[config.mk]
export PLATFORM = asap7
export DESIGN_NAME = fetch_controller_flat
export DESIGN_NICKNAME = d
export VERILOG_FILES = /design/src/rtl/fetch_pkg.sv /design/src/rtl/fetch_controller_if.sv /design/src/rtl/fetch_controller_flush_counter.sv /design/src/rtl/fetch_controller.sv /design/src/flat_wrapper.sv
export SDC_FILE = /design/constraint.sdc
export NUM_CORES = 1
export LEC_CHECK = 0
export ABC_AREA = 0
export BUFFER_PORTS_ARGS = -buffer_cell BUFx4_ASAP7_75t_R
export CAP_MARGIN = 20
export CELL_PAD_IN_SITES_DETAIL_PLACEMENT = 1
export CELL_PAD_IN_SITES_GLOBAL_PLACEMENT = 1
export CORE_UTILIZATION = 29
export CORNER = BC
export CTS_CLUSTER_SIZE = 12
export DETAILED_ROUTE_END_ITERATION = 8
export PLACE_DENSITY_LB_ADDON = 0.3
export SLEW_MARGIN = 30
export SYNTH_ARGS = -nofsm -noshare
export SYNTH_HDL_FRONTEND = slang
export SYNTH_SLANG_ARGS = --single-unit
[constraint.sdc]
# times in ps, capacitances in fF
create_clock -name clk -period 200 [get_ports clk]
set_clock_uncertainty 15 [all_clocks]
set_input_delay 10 -clock clk [delete_from_list [all_inputs] [get_ports clk]]
set_output_delay 10 -clock clk [all_outputs]
set_load 1 [all_outputs]
[src/rtl/fetch_pkg.sv]
// fetch_pkg: shared state encoding and constants for the fetch controller.
package fetch_pkg;
    typedef enum logic [2:0] {
        BOOT  = 3'd0,
        RUN   = 3'd1,
        STALL = 3'd2,
        FLUSH = 3'd3,
        HALT  = 3'd4
    } state_t;
    localparam int PC_INC = 4;
    localparam int CNT_W = 3;
    localparam int PERF_W = 32;
endpackage

[src/rtl/fetch_controller_if.sv]
// fetch_controller_if: pipeline-facing signals of the fetch controller.
interface fetch_controller_if #(parameter int B = 32);
    logic [B-1:0] pc_cur, branch_target, pc_next;
    logic branch_taken, stall, halt, resume;
    logic pc_write, ifid_write, ifid_flush, halted;
    logic [2:0] fsm_state;
    modport master (
        input  pc_cur, branch_taken, branch_target, stall, halt, resume,
        output pc_next, pc_write, ifid_write, ifid_flush, halted, fsm_state
    );
    modport slave (
        output pc_cur, branch_taken, branch_target, stall, halt, resume,
        input  pc_next, pc_write, ifid_write, ifid_flush, halted, fsm_state
    );
endinterface

[src/rtl/fetch_controller_flush_counter.sv]
// flush_counter: loadable down-counter with hold and zero flag.
module flush_counter
    import fetch_pkg::*;
(
    input  logic             clk,
    input  logic             reset,
    input  logic             ld,
    input  logic             dec,
    input  logic [CNT_W-1:0] ld_val,
    output logic [CNT_W-1:0] cnt,
    output logic             zero
);
    assign zero = cnt == '0;
    always_ff @(posedge clk or negedge reset)
        if (!reset) cnt <= '0;
        else if (ld) cnt <= ld_val;
        else if (dec && !zero) cnt <= cnt - 1'b1;
endmodule

[src/rtl/fetch_controller.sv]
// fetch_controller: PC/IF-ID control FSM (boot, redirect flush, stall, halt).
// FETCH_PERF_COUNTERS_EN adds saturating stall/flush cycle counters.
module fetch_controller
    import fetch_pkg::*;
#(
    parameter int           B           = 32,
    parameter int           FLUSH_SLOTS = 1,
    parameter logic [B-1:0] RESET_ADDR  = '0
) (
    input  logic              clk,
    input  logic              reset,
    fetch_controller_if.master bus
`ifdef FETCH_PERF_COUNTERS_EN
    ,
    output logic [PERF_W-1:0] stall_count,
    output logic [PERF_W-1:0] flush_count
`endif
);
    localparam logic [CNT_W-1:0] LAST = CNT_W'(FLUSH_SLOTS - 1);
    state_t state, nxt, ret;
    logic ld, dec, zero;
    logic [CNT_W-1:0] cnt;
    logic [B-1:0] pc_inc;
    assign pc_inc = bus.pc_cur + B'(PC_INC);
    assign bus.fsm_state = state;
    always_ff @(posedge clk or negedge reset)
        if (!reset) state <= BOOT;
        else state <= nxt;
    // RUN always holds a zero counter and FLUSH a nonzero one, so STALL recovers its origin from it
    always_comb begin
        nxt = state;
        ld = 1'b0;
        dec = 1'b0;
        bus.pc_write = 1'b0;
        bus.ifid_write = 1'b1;
        bus.ifid_flush = 1'b1;
        bus.halted = 1'b0;
        bus.pc_next = pc_inc;
        ret = state == STALL ? (zero ? RUN : FLUSH) : state;
        if (state == BOOT) begin
            bus.pc_next = RESET_ADDR;
            nxt = RUN;
        end else if (state == HALT) begin
            bus.halted = 1'b1;
            nxt = bus.resume ? RUN : HALT;
        end else if (bus.branch_taken) begin
            bus.pc_write = 1'b1;
            bus.pc_next = bus.branch_target;
            ld = 1'b1;
            nxt = LAST == '0 ? RUN : FLUSH;
        end else if (bus.halt) begin
            ld = 1'b1;
            nxt = HALT;
        end else if (bus.stall) begin
            bus.ifid_write = 1'b0;
            bus.ifid_flush = 1'b0;
            nxt = STALL;
        end else if (ret == FLUSH) begin
            bus.pc_write = 1'b1;
            dec = 1'b1;
            nxt = cnt == CNT_W'(1) ? RUN : FLUSH;
        end else begin
            bus.pc_write = 1'b1;
            bus.ifid_flush = 1'b0;
            nxt = RUN;
        end
    end
    flush_counter u_cnt (
        .clk    (clk),
        .reset  (reset),
        .ld     (ld),
        .dec    (dec),
        .ld_val (bus.halt && !bus.branch_taken ? '0 : LAST),
        .cnt    (cnt),
        .zero   (zero)
    );
`ifdef FETCH_PERF_COUNTERS_EN
    // ifid_write is low only in cycles with stall behaviour
    always_ff @(posedge clk or negedge reset)
        if (!reset) begin
            stall_count <= '0;
            flush_count <= '0;
        end else begin
            if (!bus.ifid_write && ~&stall_count) stall_count <= stall_count + 1'b1;
            if (bus.ifid_flush && ~&flush_count) flush_count <= flush_count + 1'b1;
        end
`endif
endmodule
[src/flat_wrapper.sv]
// flat-port wrapper written by rule: the top's interface ports become plain ports
module fetch_controller_flat import fetch_pkg::*;
#(
    parameter int           B           = 32,
    parameter int           FLUSH_SLOTS = 1,
    parameter logic [B-1:0] RESET_ADDR  = '0
)
  (clk, reset, bus_pc_cur, bus_branch_taken, bus_branch_target, bus_stall, bus_halt, bus_resume, bus_pc_next, bus_pc_write, bus_ifid_write, bus_ifid_flush, bus_halted, bus_fsm_state);
  fetch_controller_if #(.B(B)) bus_i ();
  input  logic clk;
  input  logic reset;
  input wire logic [$bits(bus_i.pc_cur)-1:0] bus_pc_cur;
  input wire logic [$bits(bus_i.branch_taken)-1:0] bus_branch_taken;
  input wire logic [$bits(bus_i.branch_target)-1:0] bus_branch_target;
  input wire logic [$bits(bus_i.stall)-1:0] bus_stall;
  input wire logic [$bits(bus_i.halt)-1:0] bus_halt;
  input wire logic [$bits(bus_i.resume)-1:0] bus_resume;
  output wire logic [$bits(bus_i.pc_next)-1:0] bus_pc_next;
  output wire logic [$bits(bus_i.pc_write)-1:0] bus_pc_write;
  output wire logic [$bits(bus_i.ifid_write)-1:0] bus_ifid_write;
  output wire logic [$bits(bus_i.ifid_flush)-1:0] bus_ifid_flush;
  output wire logic [$bits(bus_i.halted)-1:0] bus_halted;
  output wire logic [$bits(bus_i.fsm_state)-1:0] bus_fsm_state;
  assign bus_i.pc_cur = bus_pc_cur;
  assign bus_i.branch_taken = bus_branch_taken;
  assign bus_i.branch_target = bus_branch_target;
  assign bus_i.stall = bus_stall;
  assign bus_i.halt = bus_halt;
  assign bus_i.resume = bus_resume;
  assign bus_pc_next = bus_i.pc_next;
  assign bus_pc_write = bus_i.pc_write;
  assign bus_ifid_write = bus_i.ifid_write;
  assign bus_ifid_flush = bus_i.ifid_flush;
  assign bus_halted = bus_i.halted;
  assign bus_fsm_state = bus_i.fsm_state;
  fetch_controller #(.B(B), .FLUSH_SLOTS(FLUSH_SLOTS), .RESET_ADDR(RESET_ADDR)) u_core (.clk(clk), .reset(reset), .bus(bus_i));
endmodule
# --- Word level (Yosys, flattened, before mapping) ---
# Cells that the tools add are included.
word_totals:
  ff_bits: 6
  output_inout_bits: 39
  inputBits: 70
classes:
  n_mux: 40
  addsub: 2
  n_eq_ne: 4
  reduce_logical: 5
ops:
  columns: ["cell", "count"]
  rows:
  - ["2-to-1 mux 32 bit", 3]
  - ["adder 32 x 3 -> 32 bit, second input constant", 1]
  - ["2-to-1 mux 3 bit", 10]
  - ["2-to-1 mux 1 bit", 25]
  - ["equality test 3 x 2 -> 1 bit, second input constant", 2]
  - ["zero test 3 bit", 2]
  - ["2-to-1 mux 2 bit", 2]
  - ["equality test 3 x 1 -> 1 bit, second input constant", 1]
  - ["equality test 3 bit, second input constant", 1]
  - ["subtractor 3 x 1 -> 3 bit, second input constant", 1]
  - ["nonzero test 2 bit", 1]
  - ["logical AND 1 bit", 1]
  - ["zero test 1 bit", 1]

# --- Depth between registers and ports, before layout ---
# Gate-level depths: netlist of run 1.
logic_depth:
  word_depth: 13
  ltp_mapped: 6

# --- Modules after synthesis ---
# From an unflattened synthesis of run 1, not the netlist that was laid out.
hier_totals:
  hier_cells: 205
  area_unflattened_um2: 22.847
by_module_without_submodules:
  columns: ["module", "area_per_inst_um2", "seq_area_each_um2", "cells_per_inst", "instances"]
  rows:
  - ["fetch_controller", 20.208, 1.137, 185, 1]
  - ["flush_counter", 2.639, 1.137, 20, 1]

# --- Worst setup path before layout of run 1 ---
# OpenSTA, ideal clock, no wires.
synth_timing:
  path_kind: "register -> output"
  from: "reg u_core.state[0], in the netlist u_core.bus.fsm_state[0]"
  to: "out bus_pc_next[11]"
  path_slack_ps: 5.3
  arrival_ps: 169.7
  path_stages_with_launch: 7
  n_path_buf: 2
  required_time_ps: 175.0
  path_cell_list: "DFFASRHQNx1 -> AND2x2 -> AO21x1 -> BUFx2 -> BUFx2 -> OA21x2 -> OA21x2"
synth_via:
  elab_chain_len: 3
  word_cells_on_any_way: 4
  classes_between: "1 x eq/ne; 2 x mux; 1 x reduce/logical"
synth_rtl:
  columns: ["element", "line", "text"]
  rows:
  - ["from (decl)", "fetch_controller.sv:20", "state_t state, nxt, ret;"]
  - ["from (signal assigned)", "fetch_controller.sv:28", "else state <= nxt;"]
  - ["equality test 3 bit", "fetch_controller.sv:43", "end else if (state == HALT) begin"]
  - ["2-to-1 mux 32 bit", "fetch_controller.sv:43", null]
  - ["2-to-1 mux 32 bit *", "fetch_controller.sv:40", "if (state == BOOT) begin"]
  - ["to (decl)", "flat_wrapper.sv:18", "output wire logic [$bits(bus_i.pc_next)-1:0] bus_pc_next;"]
# Every way passes the cells marked *; elsewhere a longest branch is shown, timed or not.

# --- Final worst setup path of run 1 ---
layout_timing:
  from: "reg u_core.state[0], in the netlist u_core.bus.fsm_state[0]"
  to: "out bus_pc_next[10]"
# The elaborated chain is that of the path after synthesis.

==> impl_metrics.tcl, run 1 <==
set metrics [dict create \
    outcome "finished with violations" \
    failed_checks "negative setup slack" \
    io_pins 109 \
    r2r_end "u_core.bus.fsm_state[1]" \
    cts_tree "done" \
    htreeDepth 1 \
    post_drt_wl_per_cell_um 1.96 \
    design.die.area_sq_um 114 \
    cp-end-kind "primary output" \
    critPathMaxFanout 6 \
    grt_util_all_layers 0.0855 \
    power_density_nw_per_um2 23000 \
    clkTransAtPathRegs_ps 10 \
    setup_slack_ps -11.5 \
    pre_cts_ws_ps -20.4 \
    finalSetupViolCount 34 \
    synth_area_per_cell_sq_um 0.114 \
    max_cap_violations 0 \
    grt_pass1_vias 2577 \
    final_cell_mix "79 x BUFx4, 49 x OA21x2, 37 x BUFx6f" \
    rsz0062_at_grt "yes" \
    yosys-top-cells-area "OA21x2 23%, DFFASRHQNx1 10%, XOR2x2 10%" \
    period_minus_slack_ps 212 \
    crit_path_start_kind "flip-flop" \
    worst_slew_pin_slew_ps 41.7 \
    drive_above_1_share 0.761 \
    crit_start "u_core.bus.fsm_state[0]" \
    grt.overflow.total 0 \
    cp_data_arrival_time_ps 187 \
    hold_class "input port to async pin" \
    diodes 0 \
    rows 31 \
    yosysSeqAreaShare 0.104 \
    start_util 0.303 \
    dr_total_vias 2565 \
    ys_types 25 \
    clockBufferDepth 2 \
    hold_viol_final 0 \
    antenna_left 0 \
    r2r_setup_slack_ps 25 \
    dr.first_iter.drc_count 35 \
    synth_area_sq_um 21.9 \
    worstSetupPathType "flip-flop to primary output" \
    r2r_start "u_core.bus.fsm_state[0]" \
    fmax_ghz 4.73 \
    post-dp-hpwl_um 616 \
    final_area_sq_um 40.3 \
    synth_seq_cells 6 \
    finalMaxSlewViolations 0 \
    vdd_ir_drop_max_mv 3.63 \
    synth_area_leader_cell "OA21x2" \
    min_period_over_period 1.06 \
    async_reset_ff_frac 1.00 \
    clock_sinks 6 \
    p_leak_nw 28.4 \
    cts_buffers 3 \
    required_ps 175 \
    final_common_cell "BUFx4" \
    synthToLayoutAreaGrowth_pct 84.2 \
    clock_latency_ps 27 \
    placed_area_sq_um 36.8 \
    yosysTopAreaCellShare 0.228 \
    gp_congestion 0.556 \
    vias_per_cell 6.27 \
    max_slew_margin 0.870 \
    coreArea_sq_um 72.3 \
    ys_warn_count 1 \
    reg2reg_depth 6 \
    nets 419 \
    grt_max_degree 13 \
    chipWidth_um 10.7 \
    die_h_um 10.7 \
    syn_inst 192 \
    synth_flop_cell "DFFASRHQNx1" \
    grt_pass1_wl_um 1250 \
    port-buffer-count 108 \
    drt_first_pass_iters 3 \
    cts_root_buffer "BUFx2" \
    route.detailed.drc 0 \
    routed_wl_um 801 \
]
[registers in the layout (all words and copies together) (netlist names)]
register,count
u_core.bus.fsm_state,3
u_core.u_cnt.cnt,3
[Yosys cell counts (all sizes together), types with 2 or more instances]
library cell	n
INV	11
XOR2	19
AND2	9
XNOR2	9
AO21	10
AND3	13
OA21	49
NAND2	14
AND5	5
OR2	4
OR3	3
OA211	8
DFFASRHQN	6
AND4	15
BUF	10
AOI21	2
[logic make-up (layout without fill, tap and decap cells)]
| group | after synthesis | in the layout | synth area share |
|---|---|---|---|
| and+or+nand+nor | 66 | 66 | 0.297 |
| DFF | 6 | 6 | 0.104 |
| xor gates and xnor gates | 28 | 28 | 0.208 |
| buffers and inverters | 21 | 171 | 0.0619 |
| AOI/OAI and AO/OA | 70 | 70 | 0.327 |
| other | 1 | 6 | 0.00200 |
[area by class of cell]
cell class	count	area, sq um
Timing Repair Buffer	157	16.9
Multi-Input combinational cell	164	18.4
Inverter	11	0.481
Tap cell	62	1.81
Sequential cell	6	2.27
Tie cell	6	0.262
Fill cell	577	32.0
Clock buffer	3	0.219
[critical path: stages, from the launching register on]
cell and delay [ps]:
DFFASRHQNx1 43, AND2x2 20, BUFx6f 13, NAND2x2 13, BUFx2 22, OA211x2 28, BUFx4 19
[layer usage]
| layer | vias to the layer above | wire, um | global-route usage |
|---|---|---|---|
| M1 | 992 | - | - |
| M3 | 155 | 397 | 0.187 |
| M5 | 0 | 46 | 0.0289 |
| M7 | - | 0 | 0 |
| M2 | 1358 | 289 | 0.169 |
| M6 | 0 | 0 | 0 |
| M4 | 60 | 67 | 0.0270 |
[power by group]
group          total, mW  switching (mW)  leakage, nW  internal, mW
sequential        0.0437         0.00388        0.630        0.0399
combinational      0.846           0.273         27.7         0.573
clock             0.0364          0.0165        0.130        0.0199
[stage by stage]
stage / cells / utilization / TNS (ps) / hold WS [ps] / power [mW]
after floorplan: 197 / - / 0 / -21.9 / 0.414
after global placement: 387 / 0.509 / -175 / -2.89 / 0.717
after detailed placement: 387 / 0.509 / -195 / -2.49 / 0.720
after CTS: 408 / 0.554 / -323 / 2.38 / 0.916
after global routing: 409 / 0.558 / -458 / 4.88 / 0.957
final: 409 / 0.558 / -283 / 4.40 / 0.927
[how the worst max path moves through the flow]
stage	end	slack, ps	cells after the start
floorplan	bus_pc_next[11]	5	6
global placement	bus_pc_next[26]	-19	7
detailed placement	bus_pc_next[26]	-20	7
CTS	bus_pc_next[12]	-12	7
global route	bus_pc_next[12]	-17	7
finish	bus_pc_next[10]	-12	6
[repair_timing]
action,in CTS,in global routing
pin swaps,11,4
endpoints found under the setup margin,32,34
hold buffers,8,0
cloned,5,0
endpoints found under the hold margin,10,0
gates resized for setup,69,7
setup buffers,5,1
(Power assumes the default switching activity.)
==> run 2: changes to the inputs <==
--- a/config.mk
+++ b/config.mk
@@ -14,6 +14,7 @@
 export CORNER = BC
 export CTS_CLUSTER_SIZE = 12
 export DETAILED_ROUTE_END_ITERATION = 8
+export MAX_ROUTING_LAYER = M5
 export PLACE_DENSITY_LB_ADDON = 0.3
 export SLEW_MARGIN = 30
 export SYNTH_ARGS = -nofsm -noshare
==> run 2 against run 1 <==
  * The flow still finishes with violations (negative setup slack)
  * Sequential power shrank 1%
  * Clock-buffer cell count is the same
  * Maximum frequency grew 2.1%
  * Routed wire length shrank 4.2%
  * Sequential share of layout area is essentially flat
  * Die area is the same
  * Critical path depth grew 1
  * Utilization grew 0.14 points
  * Cell area grew 0.25%
  * Clock power shrank 1%
  * Setup slack gained 4.4 ps
  * Critical path type unchanged
  * Critical endpoint is now bus_pc_next[12]
  * Largest cell class unchanged
==> impl_metrics.tcl, run 2 (same netlist as run 1, synthesis figures left out) <==
set metrics [dict create \
    hold_class "input port to flip-flop" \
    pre_cts_ws_ps -20.2 \
    multi_input_area_sq_um 18.4 \
    htreeDepth 1 \
    clock_sinks 6 \
    finalSetupViolCount 33 \
    m2Wirelength_um 279 \
    post_drt_wl_per_cell_um 1.88 \
    wl_m3_um 364 \
    final_cell_mix "78 x BUFx4, 49 x OA21x2, 39 x BUFx6f" \
    timing.hold.ws_ps 1.80 \
    diodes 0 \
    dr.first_iter.drc_count 27 \
    clock_latency_ps 26 \
    route.detailed.drc 0 \
    wl_m4_um 67 \
    holdPathEnd "u_core.bus.fsm_state[1]" \
    vias_per_cell 6.15 \
    slowest_delay_ps 41 \
    r2r_start "u_core.bus.fsm_state[1]" \
    p_leak_nw 28.6 \
    rsz0062_at_grt "yes" \
    clkTransAtPathRegs_ps 9 \
    routed_wl_um 767 \
    antenna_left 0 \
    hold_viol_final 0 \
    max_cap_violations 0 \
    cts_buffers 3 \
    required_ps 175 \
    outcome "finished with violations" \
    post-dp-hpwl_um 606 \
    grt_pass1_vias 2607 \
    max_slew_margin 0.870 \
    internal_power_mw 0.640 \
    min_period_over_period 1.04 \
    topRoutingLayerUsed "M5" \
    cts_root_buffer "BUFx2" \
    grt.overflow.total 0 \
    coreArea_sq_um 72.3 \
    final_util 0.559 \
    gp_congestion 0.565 \
    net-switching-power_mw 0.290 \
    nets 419 \
    io_pins 109 \
    r2r_end "u_core.u_cnt.cnt[1]" \
    min_from "bus_stall" \
    swShare 0.312 \
    hold_depth 4 \
    clockBufferDepth 2 \
    vdd_ir_drop_max_mv 3.47 \
    fmax_ghz 4.83 \
    cp_data_arrival_time_ps 182 \
    period_minus_slack_ps 207 \
    r2r_setup_slack_ps 28 \
    final-seq-area_sq_um 2.27 \
    power_density_nw_per_um2 23000 \
    final_common_cell "BUFx4" \
    cts_tree "done" \
    chipWidth_um 10.7 \
    port-buffer-count 108 \
    pwr-share-seq 0.046 \
    setup_slack_ps -7.11 \
    grt_util_all_layers 0.106 \
    failed_checks "negative setup slack" \
    combPwrFrac 0.915 \
    nFillCells 569 \
    synthToLayoutAreaGrowth_pct 84.7 \
    finalMaxSlewViolations 0 \
    crit_slowest_cell "DFFASRHQNx1" \
    crit_chain "AND2x2 > BUFx6f > NAND2x2 > BUFx6f > OA21x2 > OA21x2 > BUFx6f" \
    reg2reg_depth 6 \
    drt_first_pass_iters 4 \
    crit_path_start_kind "flip-flop" \
    clkPwrFrac 0.039 \
    dr_total_vias 2515 \
    rows 31 \
    design.die.area_sq_um 114 \
    worst_slew_pin_slew_ps 41.7 \
    start_util 0.303 \
    grt_pass1_wl_um 1210 \
    cp-end-kind "primary output" \
    worstSetupPathType "flip-flop to primary output" \
    drive_above_1_share 0.761 \
    grt_max_degree 13 \
    path_common_cell "BUFx6f" \
    die_h_um 10.7 \
    critPathMaxFanout 6 \
]
run 2: changes by cell type in the layout (fill, tap and decap cells not counted):
| cell | change |
|---|---|
| BUFx4f | -1 |
| BUFx6f | +2 |
| BUFx2 | -2 |
| BUFx4 | -1 |
| BUFx3 | +2 |
run 2: critical path: cells and delay by family (launching register included):
kind,cells,cell delay (ps)
AO/OA/AOI/OAI,2,33
buffers and inverters,3,43
flip-flops,1,41
AND/OR/NAND/NOR,2,37
run 2: repair_timing:
| action | CTS | global route |
|---|---|---|
| gates resized for setup | 80 | 0 |
| setup buffers | 6 | 1 |
| pin swaps | 13 | 4 |
| gates cloned | 5 | 0 |
| hold buffers | 7 | 0 |
| endpoints found under the hold margin | 9 | 0 |
| setup endpoints to repair | 32 | 34 |
run 2: layout make-up:
| type | instances | share of cell area |
|---|---|---|
| Inverter | 11 | 0.0119 |
| Clock buffer | 3 | 0.00541 |
| Multi-Input combinational cell | 164 | 0.454 |
| Tie cell | 6 | 0.00649 |
| Tap cell | 62 | 0.0447 |
| Timing Repair Buffer | 157 | 0.421 |
| Sequential cell | 6 | 0.0562 |
run 2: how the worst max path moves through the flow:
stage | start | endpoint | slack, ps | cells past startpoint
floorplan | u_core.bus.fsm_state[0] | bus_pc_next[11] | 5 | 6
global placement | bus_pc_cur[6] | bus_pc_next[26] | -19 | 7
finish | u_core.bus.fsm_state[0] | bus_pc_next[12] | -7 | 7
CTS | u_core.bus.fsm_state[0] | bus_pc_next[15] | -9 | 7
global route | u_core.bus.fsm_state[0] | bus_pc_next[15] | -14 | 7
detailed placement | bus_pc_cur[6] | bus_pc_next[26] | -20 | 7
run 2: layer usage:
layer	up-vias	track usage
M1	993	-
M2	1298	0.171
M3	160	0.165
M4	64	0.0238
M5	0	0.0368
M6	0	-
M7	-	-
run 2: power groups by stage:
stage / clock network [mW] / logic [mW] / registers [mW]
5_1_grt: 0.0388 / 0.882 / 0.0436
4_1_cts: 0.0364 / 0.853 / 0.0432
6_report: 0.0360 / 0.852 / 0.0431
2_1_floorplan: 0 / 0.365 / 0.0487
3_3_place_gp: 0 / 0.675 / 0.0438
3_5_place_dp: 0 / 0.677 / 0.0438
run 2: metrics by stage:
stage | power [mW] | std cells | setup TNS (ps) | cell area [sq um]
2_1_floorplan | 0.414 | 197 | 0 | 22.1
3_3_place_gp | 0.719 | 388 | -176 | 36.9
3_5_place_dp | 0.721 | 388 | -202 | 36.9
4_1_cts | 0.933 | 409 | -216 | 40.4
5_1_grt | 0.964 | 409 | -374 | 40.4
6_report | 0.931 | 409 | -167 | 40.4
==> run 3: changes to the inputs <==
--- a/config.mk
+++ b/config.mk
@@ -16,6 +16,7 @@
 export DETAILED_ROUTE_END_ITERATION = 8
 export MAX_ROUTING_LAYER = M5
 export PLACE_DENSITY_LB_ADDON = 0.3
+export SKIP_CTS_REPAIR_TIMING = 1
 export SLEW_MARGIN = 30
 export SYNTH_ARGS = -nofsm -noshare
 export SYNTH_HDL_FRONTEND = slang
==> run 3 against run 2 <==
  * The run still ends with negative setup slack unresolved
  * Largest power group unchanged
  * Final cell count unchanged
  * Clock-buffer cell count unchanged
  * Register-to-register slack about the same
==> impl_metrics.tcl, run 3 (same netlist as run 1, synthesis figures left out) <==
set metrics [dict create \
    outcome "finished with violations" \
    failed_checks "negative setup slack" \
    antenna_left 0 \
    drive_above_1_share 0.761 \
    hold_viol_final 0 \
    grt_pass1_vias 2459 \
    final_cell_mix "79 x BUFx4, 49 x OA21x2, 38 x BUFx6f" \
    clock_sinks 6 \
    post_drt_wl_per_cell_um 1.88 \
    pre_cts_ws_ps -20.2 \
    dr.first_iter.drc_count 31 \
    timing.hold.ws_ps 0.949 \
    start_util 0.303 \
    drt_first_pass_iters 3 \
    nets 419 \
    post-dp-hpwl_um 606 \
    cts_tree "done" \
    cp_top_family "simple AND/OR/NAND/NOR gates" \
    wl_m4_um 64 \
    gp_congestion 0.565 \
    htreeDepth 1 \
    crit_path_start_kind "input port" \
    max_slew_margin 0.869 \
    final_cells 409 \
    port-buffer-count 108 \
    worstSetupPathType "input port to primary output" \
    path_common_cell "AND4x2" \
    max_cap_violations 0 \
    power_density_nw_per_um2 22700 \
    p_leak_nw 28.6 \
    finalMaxSlewViolations 0 \
    finalSetupViolCount 32 \
    placed_area_sq_um 36.9 \
    die_h_um 10.7 \
    clock_latency_ps 26 \
    finalPower_mw 0.917 \
    critPathMaxFanout 6 \
    min_period_over_period 1.05 \
    design.die.area_sq_um 114 \
    diodes 0 \
    io_pins 109 \
    place_inst 388 \
    rows 31 \
    fmax_ghz 4.75 \
    cts_buffers 3 \
    grt.overflow.total 0 \
    cts_root_buffer "BUFx2" \
    chipWidth_um 10.7 \
    coreArea_sq_um 72.3 \
    topRoutingLayerUsed "M5" \
    cp_data_arrival_time_ps 186 \
    cp_num_buf_inv 3 \
    m2Wirelength_um 280 \
    grt_max_degree 23 \
    routed_wl_um 768 \
    required_ps 175 \
    cp-end-kind "primary output" \
    final_area_sq_um 40.4 \
    worst_slew_pin_slew_ps 42.0 \
    synthToLayoutAreaGrowth_pct 84.6 \
    rsz0062_at_grt "yes" \
    slowest_delay_ps 34 \
    setup_slack_ps -10.5 \
    grt_util_all_layers 0.0958 \
    crit_chain "BUFx4 > AND5x2 > AND4x2 > BUFx3 > AND4x2 > XOR2x1 > OA21x2 > BUFx6f" \
    tns_ps -227 \
    crit_slowest_cell "AND4x2" \
    clkTransAtPathRegs_ps 9 \
    vias_per_cell 6.17 \
    clockBufferDepth 2 \
    dr_total_vias 2525 \
    route.detailed.drc 0 \
    vdd_ir_drop_max_mv 4.00 \
    final_util 0.559 \
    wl_m3_um 373 \
    period_minus_slack_ps 211 \
    final_common_cell "BUFx4" \
    hold_class "input port to flip-flop" \
    grt_pass1_wl_um 1100 \
]
-- run 3: path summary, 6_finish.rpt --
check | from | to | slack [ps] | cells after the start
min in group asynchronous | reset | u_core.u_cnt.cnt[2] | 4 | 4
worst min-delay path | bus_stall | u_core.bus.fsm_state[1] | 0.9 | 4
worst max-delay path | bus_pc_cur[2] | bus_pc_next[28] | -11 | 8
max in group asynchronous | reset | u_core.bus.fsm_state[2] | 154 | 4
worst max register to register | u_core.bus.fsm_state[1] | u_core.u_cnt.cnt[1] | 28 | 6
worst min register to register | u_core.u_cnt.cnt[2] | u_core.u_cnt.cnt[2] | 39 | 2
-- run 3: worst reg2reg max path, delay by kind of cell, from the launching register on --
family / cells / stage delay (ps)
AOI/OAI and AO/OA: 1 / 8
buffers and inverters: 2 / 29
DFF: 1 / 41
and+or+nand+nor: 3 / 64
-- run 3: metal layers --
| metal | global-route usage | vias up |
|---|---|---|
| M1 | - | 993 |
| M2 | 0.158 | 1303 |
| M3 | 0.147 | 162 |
| M4 | 0.0191 | 67 |
| M5 | 0.0341 | 0 |
| M6 | - | 0 |
| M7 | - | - |
-- run 3: area by class of cell --
type / count / area [sq um]
Tie cell: 6 / 0.262
Multi-Input combinational cell: 164 / 18.4
Inverter: 11 / 0.481
Timing Repair Buffer: 157 / 17.0
Sequential cell: 6 / 2.27
Tap cell: 62 / 1.81
Fill cell: 568 / 31.9
Clock buffer: 3 / 0.219
-- run 3: report_power, final --
group	total (mW)	switching, mW	internal [mW]
Clock	0.0361	0.0162	0.0199
Sequential	0.0431	0.00327	0.0399
Combinational	0.838	0.268	0.570
